$ cat src/rtl/bit_serializer.sv
// Parallel-in/serial-out shifter with valid/ready load and clock enable.
// Emits one bit per enabled clock, tagging the final bit of each word.
module bit_serializer #(
  parameter int C_DATA_WIDTH = 8,
  parameter bit C_MSB_FIRST  = 1'b1
) (
  input  logic                    clk,
  input  logic                    rst_n,
  input  logic                    ce,
  input  logic [C_DATA_WIDTH-1:0] din,
  input  logic                    din_valid,
  output logic                    din_ready,
  output logic                    dout,
  output logic                    dout_valid,
  output logic                    dout_last,
  output logic                    busy
);

  localparam int W  = C_DATA_WIDTH;
  localparam int CW = (W > 1) ? $clog2(W) : 1;
  localparam logic [CW-1:0] CNT_LAST = CW'(W - 1);

  typedef enum logic {
    IDLE,
    SHIFT
  } state_t;

  state_t        state_q;
  state_t        state_d;
  logic [W-1:0]  shift_q;
  logic [W-1:0]  shift_d;
  logic [W-1:0]  din_ord;
  logic [CW-1:0] cnt_q;
  logic [CW-1:0] cnt_d;
  logic          at_end;
  logic          accept;

  // Shift direction is always toward the MSB; LSB-first just reverses on load.
  always_comb begin
    din_ord = '0;
    for (int i = 0; i < W; i++) begin
      din_ord[i] = C_MSB_FIRST ? din[i] : din[W-1-i];
    end
  end

  assign at_end    = (state_q == SHIFT) && (cnt_q == CNT_LAST);
  assign din_ready = rst_n & ce & ((state_q == IDLE) | at_end);
  assign accept    = din_valid & din_ready;

  always_comb begin
    state_d = state_q;
    shift_d = shift_q;
    cnt_d   = cnt_q;
    if (ce) begin
      if (accept) begin
        state_d = SHIFT;
        shift_d = din_ord;
        cnt_d   = '0;
      end else if (state_q == SHIFT) begin
        // Final shift clears the register so IDLE drives zero.
        shift_d = {shift_q[W-2:0], 1'b0};
        if (at_end) begin
          state_d = IDLE;
          cnt_d   = '0;
        end else begin
          cnt_d = cnt_q + 1'b1;
        end
      end
    end
  end

  always_ff @(posedge clk or negedge rst_n) begin
    if (!rst_n) begin
      state_q <= IDLE;
      shift_q <= '0;
      cnt_q   <= '0;
    end else begin
      state_q <= state_d;
      shift_q <= shift_d;
      cnt_q   <= cnt_d;
    end
  end

  assign dout       = shift_q[W-1];
  assign dout_valid = (state_q == SHIFT);
  assign dout_last  = at_end;
  assign busy       = (state_q == SHIFT);

endmodule

$ cat config.mk
export PLATFORM = ihp-sg13g2
export DESIGN_NAME = bit_serializer
export DESIGN_NICKNAME = d
export VERILOG_FILES = /design/src/rtl/bit_serializer.sv
export SDC_FILE = /design/constraint.sdc
export NUM_CORES = 1
export LEC_CHECK = 0
export BUFFER_PORTS_ARGS = -buffer_cell sg13g2_buf_2
export CAP_MARGIN = 20
export CORE_MARGIN = 20
export CORE_UTILIZATION = 27
export DETAILED_ROUTE_END_ITERATION = 16
export GPL_TIMING_DRIVEN = 0
export PLACE_DENSITY_LB_ADDON = 0.2
export SYNTH_ARGS = -nofsm -noshare
export SYNTH_HDL_FRONTEND = slang
export SYNTH_SLANG_ARGS = --single-unit
export TNS_END_PERCENT = 30
$ cat constraint.sdc
create_clock -name clk -period 1 [get_ports clk]
set_input_delay 0.15 -clock clk [delete_from_list [all_inputs] [get_ports clk]]
set_output_delay 0.15 -clock clk [all_outputs]
set_load 0.1 [all_outputs]
* Yosys cells after proc, flatten, opt, wreduce, memory -nomap -nowiden
Cells that the tools add are included.
** Storage, ports and cells
- Register bits after elaboration :: 12
- Input port bits :: 12
** Cells by class
- Reduce and logical (&&, ||, !) cells :: 3
- Bitwise operators :: 5
- Add/subtract/negate cells :: 1
- Muxes and demuxes :: 8
- Equal/unequal tests :: 1
** Operators by type and width (count)
- $mux 8 :: 2
- $mux 3 :: 3
- $add 3x1->3 const B :: 1
- $and 1x1->1 :: 3
- $eq 3x3->1 const B :: 1
- $mux 1 :: 3
- $reduce_and 2->1 :: 1
- $reduce_bool 2->1 :: 1
- $logic_and 1x1->1 :: 1
- $not 1->1 :: 1
- $or 1x1->1 :: 1

* Depth between registers and ports, before layout
Gate-level depths: netlist (run 1).
- Depth in word-level cells :: 7
- Depth in mapped cells :: 4
- Gate-level depth less buffers :: 3

* Worst setup path before layout (run 1)
No wires, ideal clock.
- Kind :: register -> output
- From :: reg state_q (netlist: busy)
- To :: out dout_last
- Path slack :: -0.378 ns
- Required time :: 0.850 ns
- Stages on the path, launching flop included :: 3
- Arrival time :: 1.228 ns
- Cells stage by stage :: dfrbpq_1 > inv_1 > nor2_1
** Between the ends
- Longest elaborated chain between the ends :: 1
** RTL lines
- from (decl) :: RTL line 28 : state_t state_q;
- from (signal assigned) :: RTL line 78 : state_q <= state_d;
- $logic_and 1x1->1 :: RTL line 46 : assign at_end = (state_q == SHIFT) && (cnt_q == CNT_LAST);
- to (decl) :: RTL line 15 : output logic dout_last,
Every way passes these cells.

* Final worst setup path (run 1)
- From :: reg cnt_q[2]
- To :: out din_ready
** Between the ends
- Longest elaborated chain between the ends :: 4
** RTL lines
- from (decl) :: RTL line 33 : logic [CW-1:0] cnt_q;
- from (signal assigned) :: RTL line 80 : cnt_q <= cnt_d;
- $eq 3x3->1 :: RTL line 46
- $logic_and 1x1->1 :: RTL line 46
- $or 1x1->1 :: RTL line 47 : assign din_ready = rst_n & ce & ((state_q == IDLE) | at_end);
- $and 1x1->1 :: RTL line 47
- to (decl) :: RTL line 12 : output logic din_ready,
Every way passes these cells.

==> impl_metrics.env, run 1 <==
export IMPL_gp_congestion=0.523
export IMPL_core_area_sq_um=3830
export IMPL_worstSetupEndpointType="output pin"
export IMPL_dr_pass1_iters=3
export IMPL_cp_arrival_ns=0.78
export IMPL_hold_path_depth=2
export IMPL_ir_drop_v=0.00462
export IMPL_h_tree_depth=1
export IMPL_drv_fanout=0
export IMPL_die_h_um=104
export IMPL_r2r_setup_slack_ns=0.09
export IMPL_cap_violations=0
export IMPL_syn_area_per_cell_sq_um=21.2
export IMPL_synth_seq_area_share_pct=53.3
export IMPL_synth_fp_nets=64
export IMPL_initial_core_util_pct=28.8
export IMPL_ant_nets=0
export IMPL_diodes=0
export IMPL_netlist_cell_type_count=16
export IMPL_netlist_instances=52
export IMPL_port_buffers=16
export IMPL_drt_initial_drc_count=10
export IMPL_critPathLaunchType="flop"
export IMPL_cts_root_buf="buf_2"
export IMPL_slew_viol_final=0
export IMPL_grt_pass1_wl_um=3080
export IMPL_num_fill_cells=253
export IMPL_hold_viol=0
export IMPL_drive_gt1_share_pct=41.0
export IMPL_rows=16
export IMPL_wl_per_cell_um=22.6
export IMPL_setup_viol=0
export IMPL_hold_path_startpoint="din[3]"
export IMPL_power_density_nw_per_um2=1330
export IMPL_fin_crit_ns=0.930
export IMPL_yosys_most_used_dff="dfrbpq_1"
export IMPL_fmax_mhz=1080
export IMPL_syn_cell_area_sq_um=1100
export IMPL_r2r_start="cnt_q[2]"
export IMPL_p_leak_nw=156
export IMPL_layout_worst_path_cycle_share_pct=93.0
export IMPL_nNetsFinal=96
export IMPL_drc=0
export IMPL_numCtsBuffers=3
export IMPL_ys_warn_count=1
export IMPL_yosys_register_bits=12
export IMPL_worstHoldEndpoint="shift_q[3]"
export IMPL_cts_tree="built"
export IMPL_holdBufCountCts=0
export IMPL_wl_um=1880
export IMPL_die_x_um=104
export IMPL_finClkSkew_ns=0.00439
export IMPL_areaGrowthSynthToFinish_pct=32.4
export IMPL_crit_type="reg2out"
export IMPL_cp_max_fo=3
export IMPL_instances_no_fill=83
export IMPL_tightestPinTransition_ns=0.217
export IMPL_whs_ns=0.166
export IMPL_worstSkewPairLatency_ns=0.17
export IMPL_grt_total_usage_pct=2.69
export IMPL_worstPathRequired_ns=0.85
export IMPL_nWellTaps=0
export IMPL_totalPowerFinal_mw=1.94
export IMPL_grt_max_degree=9
export IMPL_die_area_sq_um=10800
export IMPL_outcome="finished clean"
export IMPL_path_clk_slew_ns=0.07
export IMPL_antenna_found_initial=0
export IMPL_fin_util_pct=38.1
export IMPL_dp_hpwl_um=1460
export IMPL_dp_cells=73
export IMPL_clock_sinks=12
export IMPL_cts_buffer_depth=2
export IMPL_gr_total_overflow=0
export IMPL_hp_class="in2reg"
export IMPL_viasPerCell=5.14
export IMPL_reg2reg_to="shift_q[7]"
export IMPL_worstRegToRegCells=6
export IMPL_rsz0062_at_grt="false"
export IMPL_vias=427
export IMPL_top_level_ports=17
export IMPL_grt_pass1_vias=533
export IMPL_max_slew_margin_pct=91.4
stage by stage:
step / cell area [sq um] / TNS (ns) / setup slack (ns)
3_3_place_gp: 1260 / -0.348 / -0.0474
6_report: 1460 / 0 / 0.0701
5_1_grt: 1460 / 0 / 0.0103
3_5_place_dp: 1300 / -2.90 / -0.369
2_1_floorplan: 1110 / 0 / 0.0374
4_1_cts: 1400 / -0.00520 / -0.00520
worst max path at each step:
stage             start    endpoint  slack, ns  cells after the start
2_1_floorplan      busy  shift_q[7]       0.04                      4
3_3_place_gp      rst_n  shift_q[6]      -0.05                      5
3_5_place_dp      rst_n  shift_q[2]      -0.37                      7
4_1_cts        cnt_q[1]   din_ready     -0.005                      4
5_1_grt        cnt_q[2]   din_ready       0.01                      4
6_report       cnt_q[2]   din_ready       0.07                      4
routing by layer:
metal / global-route usage [%] / part of all wire, % / up-vias / wire length [um]
Metal3: 5.15 / 50 / 0 / 939
Metal2: 5.65 / 50 / 175 / 938
Metal4: 0 / 0 / 0 / 0
Metal5: 0 / 0 / - / 0
Metal1: - / - / 252 / -
repair_timing:
action,CTS,global route
gates cloned,0,0
pin swaps,2,1
gates resized for setup,12,5
setup buffers,2,4
endpoints found under the setup margin,12,9
cells by family after synthesis:
logic type	count (synthesis)	share of synthesized area [%]
mux	15	24.7
flops	12	53.3
simple gates	12	9.05
buf+inv	6	5.59
compound gates	5	4.77
xor+xnor	2	2.63
synthesized netlist by cell type, types with 2 or more instances:
cell / number / area, sq um
inv_1: 3 / 16.3
o21ai_1: 2 / 18.1
nor2_1: 3 / 21.8
nand2_1: 4 / 29.0
nand3_1: 3 / 27.2
mux2_1: 15 / 272
xor2_1: 2 / 29.0
dfrbpq_1: 12 / 588
critical path: stages (launching register included):
cell and delay, ns:
dfrbpq_2 0.21, nand3_1 0.10, buf_4 0.11, a21oi_2 0.08, buf_8 0.12
sequential cells by signal, summed over array words and instances (netlist names):
register  cells
busy          1
cnt_q         3
shift_q       8
power breakdown:
| part | total [mW] | internal [mW] | switching, mW |
|---|---|---|---|
| Clock | 0.166 | 0.0711 | 0.0945 |
| Sequential | 0.969 | 0.906 | 0.0631 |
| Combinational | 0.810 | 0.362 | 0.448 |
cells in the final DEF, fill, tap and decap left out, types with 3 or more instances in the layout:
cell,n
buf_2,18
mux2_1,15
dfrbpq_1,8
buf_4,3
buf_8,5
inv_1,3
nand2_1,3
dfrbpq_2,4
nand3_1,3
buf_1,8
layout make-up:
type / instances / area (sq um) / area share (%)
buffer: 3 / 45.4 / 3.11
clock buffer: 4 / 34.5 / 2.36
inverter: 3 / 16.3 / 1.12
multi-input combinational: 34 / 466 / 31.9
sequential: 12 / 595 / 40.7
timing repair buffer: 27 / 303 / 20.7
No activity file was read; power rests on OpenSTA's default activity.
==> run 2, diff against run 1 <==
RECOVER_POWER = 50   (was not set)
clock period = 0.8 ns   (was 1 ns; I/O delays follow)
==> run 2 against run 1 <==
Clock-buffer cell count stayed put. Final cell count is 3.6% higher. Non-clock buffer count is 3 higher. The flow now finishes with violations (negative setup slack). Largest cell class unchanged.
==> impl_metrics.env, run 2 (synthesis results as in run 1) <==
export IMPL_hold_viol=0
export IMPL_rows=16
export IMPL_cp_max_fo=3
export IMPL_dr_wl_metal3_um=870
export IMPL_dr_pass1_iters=2
export IMPL_wl_um=2030
export IMPL_antenna_found_initial=0
export IMPL_drc=0
export IMPL_slew_viol_final=0
export IMPL_top_level_ports=17
export IMPL_dp_cells=73
export IMPL_instances_no_fill=86
export IMPL_cts_tree="built"
export IMPL_areaGrowthSynthToFinish_pct=39.8
export IMPL_gr_total_overflow=0
export IMPL_ir_drop_v=0.00822
export IMPL_tns_ns=-0.864
export IMPL_outcome="finished, violations left"
export IMPL_hp_class="in2reg"
export IMPL_place_ws_ns=-0.522
export IMPL_max_slew_margin_pct=91.4
export IMPL_path_clk_slew_ns=0.07
export IMPL_final_seq_area_sq_um=595
export IMPL_cp_arrival_ns=0.80
export IMPL_nWellTaps=0
export IMPL_ant_nets=0
export IMPL_power_density_nw_per_um2=1650
export IMPL_nNetsFinal=99
export IMPL_numCtsBuffers=3
export IMPL_drt_initial_drc_count=18
export IMPL_h_tree_depth=1
export IMPL_rsz0062_at_grt="true"
export IMPL_die_h_um=104
export IMPL_cts_root_buf="buf_2"
export IMPL_design_area_sq_um=1540
export IMPL_crit_type="reg2out"
export IMPL_p_leak_nw=154
export IMPL_gp_congestion=0.472
export IMPL_holdBufCountCts=0
export IMPL_finClkSkew_ns=0.00402
export IMPL_worstPathRequired_ns=0.68
export IMPL_port_buffers=16
export IMPL_diodes=0
export IMPL_final_common_cell="buf_2"
export IMPL_grt_total_usage_pct=2.87
export IMPL_initial_core_util_pct=28.8
export IMPL_critPathLaunchType="flop"
export IMPL_wl_per_cell_um=23.5
export IMPL_wirelength_metal2_um=1160
export IMPL_cts_buffer_depth=2
export IMPL_worstSetupEndpointType="output pin"
export IMPL_drive_gt1_share_pct=44.2
export IMPL_fmax_mhz=1080
export IMPL_layout_worst_path_cycle_share_pct=116
export IMPL_setup_viol=12
export IMPL_largest_reg_flops=8
export IMPL_worstSkewPairLatency_ns=0.18
export IMPL_die_x_um=104
export IMPL_core_area_sq_um=3830
export IMPL_wl_metal4_um=0
export IMPL_cap_violations=0
export IMPL_vias=458
export IMPL_tightestPinTransition_ns=0.215
export IMPL_fin_crit_ns=0.925
export IMPL_setup_ws_ns=-0.125
export IMPL_largest_register="shift_q"
export IMPL_place_area_sq_um=1300
export IMPL_die_area_sq_um=10800
export IMPL_grt_pass1_wl_um=3250
export IMPL_violations="negative setup slack"
export IMPL_viasPerCell=5.33
export IMPL_num_fill_cells=242
export IMPL_multi_input_area_sq_um=470
export IMPL_grt_pass1_vias=521
export IMPL_fin_util_pct=40.2
export IMPL_drv_fanout=0
export IMPL_layout_common_cells="buf_2, mux2_1, buf_1, dfrbpq_1, buf_8"
export IMPL_clock_sinks=12
export IMPL_grt_max_degree=9
-- run 2: what timing repair did --
action,in CTS,in global routing
pin swaps,5,0
setup buffers,9,0
gates resized for setup,21,4
endpoints found under the setup margin,16,14
-- run 2: per-stage QoR --
stage / total power [mW] / hold WS, ns
final: 2.55 / 0.122
after global routing: 2.66 / 0.105
after CTS: 2.54 / 0.119
after detailed placement: 2.10 / 0.304
after global placement: 2.08 / 0.302
after floorplan: 1.92 / 0.217
-- run 2: worst paths after layout --
check	start	slack, ns	cells past startpoint	to
setup / recovery	cnt_q[2]	-0.12	4	din_ready
hold / removal	din[1]	0.12	2	shift_q[1]
setup reg to reg	cnt_q[2]	-0.09	6	shift_q[6]
hold reg to reg	cnt_q[2]	0.39	3	cnt_q[2]
max in group asynchronous	rst_n	0.46	2	shift_q[6]
min in group asynchronous	rst_n	0.25	2	cnt_q[0]
-- run 2: cell type report --
| cell class | instances | share of cell area [%] |
|---|---|---|
| Timing Repair Buffer | 30 | 24.6 |
| Buffer | 3 | 3.06 |
| Inverter | 3 | 1.06 |
| Sequential cell | 12 | 38.6 |
| Clock buffer | 4 | 2.24 |
| Multi-Input combinational cell | 34 | 30.5 |
-- run 2: worst max-delay path, stage by stage, from the launching register on --
cell and delay [ns]:
dfrbpq_2 0.20, nand3_1 0.10, buf_2 0.12, a21oi_2 0.08, buf_8 0.12
-- run 2: where the power goes --
part	internal, mW	switching (mW)
clock	0.0892	0.134
sequential	1.13	0.0723
combinational	0.533	0.586
-- run 2: routing by layer --
| layer | global-route usage (%) | part of all wire [%] | vias to the layer above |
|---|---|---|---|
| Metal1 | - | - | 255 |
| Metal2 | 7.74 | 57 | 203 |
| Metal3 | 4.20 | 43 | 0 |
| Metal4 | 0 | 0 | 0 |
| Metal5 | 0 | 0 | - |
==> run 3, diff against run 2 <==
ABC_AREA = 1   (was not set)
==> run 3 against run 2 <==
The flow still finishes with violations (negative setup slack). Total power fell by 9.4%. Maximum frequency fell by 2.7%. Clock-buffer cell count did not move. Area after synthesis rose by 9.5%. Synthesized cell count rose by 52%. First-iteration DRC count rose by 110%. Clock skew barely moved. Critical endpoint is now dout_last. Largest cell class unchanged.
==> impl_metrics.env, run 3 <==
export IMPL_layout_worst_path_cycle_share_pct=119
export IMPL_critical_path_depth=5
export IMPL_wirelength_metal2_um=1220
export IMPL_finClkSkew_ns=0.00388
export IMPL_r2r_start="cnt_q[2]"
export IMPL_port_buffers=16
export IMPL_die_x_um=107
export IMPL_initial_core_util_pct=29.9
export IMPL_whs_ns=0.102
export IMPL_synth_fp_nets=91
export IMPL_largest_register="shift_q"
export IMPL_ir_drop_v=0.0127
export IMPL_gp_congestion=0.483
export IMPL_critical_path_top_delay_family="buffers and inverters"
export IMPL_syn_area_per_cell_sq_um=15.3
export IMPL_ys_warn_count=1
export IMPL_gr_total_overflow=0
export IMPL_dr_pass1_iters=4
export IMPL_worstSetupEndpointType="output pin"
export IMPL_h_tree_depth=1
export IMPL_hp_class="in2reg"
export IMPL_drt_initial_drc_count=37
export IMPL_wl_um=2400
export IMPL_cts_tree="built"
export IMPL_grt_pass1_vias=661
export IMPL_outcome="finished, violations left"
export IMPL_dp_hpwl_um=1750
export IMPL_crit_type="reg2out"
export IMPL_r2r_setup_slack_ns=-0.13
export IMPL_place_area_sq_um=1420
export IMPL_crit_path_frequent_cell="buf_1"
export IMPL_fin_util_pct=40.7
export IMPL_viasPerCell=5.29
export IMPL_drive_gt1_share_pct=43.2
export IMPL_reg2reg_to="busy"
export IMPL_wl_metal4_um=25
export IMPL_yosys_top_cells_area="dfrbpq_1, nand3_1, nand2_2, nand2_1, inv_1"
export IMPL_fin_crit_ns=0.950
export IMPL_ys_top_cells_by_count="nand3_1, dfrbpq_1, nand2_1, nand2_2, inv_1"
export IMPL_grt_max_degree=9
export IMPL_antenna_found_initial=0
export IMPL_diodes=0
export IMPL_worstSkewPairLatency_ns=0.17
export IMPL_synth_seq_area_share_pct=48.6
export IMPL_rsz0062_at_grt="true"
export IMPL_crit_buf_inv=3
export IMPL_slew_viol_final=0
export IMPL_max_stage_delay_ns=0.20
export IMPL_tightestPinTransition_ns=0.214
export IMPL_power_density_nw_per_um2=1400
export IMPL_netlist_instances=79
export IMPL_hold_path_startpoint="din[0]"
export IMPL_max_slew_margin_pct=91.5
export IMPL_layout_common_cells="nand3_1, buf_2, nand2_2"
export IMPL_top_level_ports=17
export IMPL_worstPathRequired_ns=0.68
export IMPL_path_cells="nand3_1, buf_1, buf_1, nor2_2, buf_8"
export IMPL_die_h_um=107
export IMPL_fmax_mhz=1050
export IMPL_dr_wl_metal3_um=1160
export IMPL_yosys_most_used_dff="dfrbpq_1"
export IMPL_hold_path_depth=3
export IMPL_vias=587
export IMPL_yosys_register_bits=12
export IMPL_synth_most_common_cell="nand3_1"
export IMPL_synth_largest_area_cell="dfrbpq_1"
export IMPL_synth_top_cell_area_share_pct=48.6
export IMPL_nNetsFinal=124
export IMPL_cp_max_fo=2
export IMPL_die_area_sq_um=11400
export IMPL_areaGrowthSynthToFinish_pct=35.9
export IMPL_final_common_cell="nand3_1"
export IMPL_worstRegToRegCells=8
export IMPL_critPathLaunchType="flop"
export IMPL_setup_viol=14
export IMPL_wl_per_cell_um=21.6
export IMPL_worstHoldEndpoint="shift_q[0]"
export IMPL_cp_arrival_ns=0.83
export IMPL_nWellTaps=0
export IMPL_numCtsBuffers=3
export IMPL_hold_viol=0
export IMPL_cts_root_buf="buf_2"
export IMPL_num_fill_cells=272
export IMPL_critPathSlowestCell="dfrbpq_2"
export IMPL_drv_fanout=0
export IMPL_p_leak_nw=158
export IMPL_netlist_cell_type_count=15
export IMPL_grt_pass1_wl_um=3910
export IMPL_ant_nets=0
export IMPL_path_clk_slew_ns=0.07
export IMPL_design_area_sq_um=1640
export IMPL_rows=16
export IMPL_clock_sinks=12
export IMPL_cts_buffer_depth=2
export IMPL_largest_reg_flops=8
export IMPL_cap_violations=0
export IMPL_core_area_sq_um=4040
export IMPL_grt_total_usage_pct=3.17
export IMPL_syn_cell_area_sq_um=1210
export IMPL_top_layer="Metal4"
export IMPL_violations="negative setup slack"
export IMPL_setup_ws_ns=-0.150
export IMPL_drc=0
## run 3: per-stage QoR
stage	total power, mW	setup TNS [ns]	cells	setup WS [ns]
6_report	2.30	-1.74	111	-0.150
5_1_grt	2.43	-2.69	111	-0.219
4_1_cts	2.29	-1.92	110	-0.151
3_5_place_dp	1.98	-6.24	100	-0.535
3_3_place_gp	1.96	-2.53	95	-0.218
2_1_floorplan	1.82	-0.922	79	-0.0730
## run 3: worst max-delay path by stage
stage / from / end / slack [ns]
after floorplan: busy / shift_q[0] / -0.07
after global placement: rst_n / shift_q[1] / -0.22
after detailed placement: rst_n / cnt_q[0] / -0.54
after CTS: cnt_q[2] / cnt_q[0] / -0.15
after global routing: cnt_q[2] / dout_last / -0.22
final: cnt_q[2] / dout_last / -0.15
## run 3: report_power, final
part           switching, mW  internal, mW  total (mW)
Clock                  0.127        0.0891       0.216
Combinational          0.475         0.340       0.815
Sequential            0.0902          1.18        1.27
## run 3: cell families (layout without fill, tap and decap cells)
| logic type | Yosys count | in the layout | synth area share, % |
|---|---|---|---|
| AO/OA/AOI/OAI | 6 | 6 | 4.50 |
| XOR/XNOR | 2 | 2 | 2.40 |
| buffers and inverters | 12 | 44 | 9.61 |
| flip-flops | 12 | 12 | 48.6 |
| AND/OR/NAND/NOR | 47 | 47 | 34.8 |
## run 3: final cells by class
type / instances / area [sq um] / share of cell area [%]
plain buffers: 4 / 68.9 / 4.20
clock buffers: 4 / 34.5 / 2.10
inverters: 8 / 74.4 / 4.53
multi-input cells: 55 / 530 / 32.3
flip-flops and latches: 12 / 595 / 36.2
repair buffers: 28 / 339 / 20.7
## run 3: layer usage
layer   up-vias  GRT usage (%)
Metal1      328              -
Metal2      250           6.94
Metal3        9           5.84
Metal4        0              0
Metal5        -              0
## run 3: worst register-to-register path, stage by stage (launching register included)
cell	delay (ns)
dfrbpq_2	0.20
nand3_1	0.11
nand2_2	0.06
nand3_1	0.13
buf_8	0.12
buf_2	0.07
nand2_1	0.03
nand2_1	0.05
o21ai_1	0.04
## run 3: timing repair
item	in CTS	in global routing
hold buffers	0	0
endpoints found under the setup margin	15	16
setup buffers	6	1
gates cloned	0	0
pin swaps	8	5
gates resized for setup	17	3
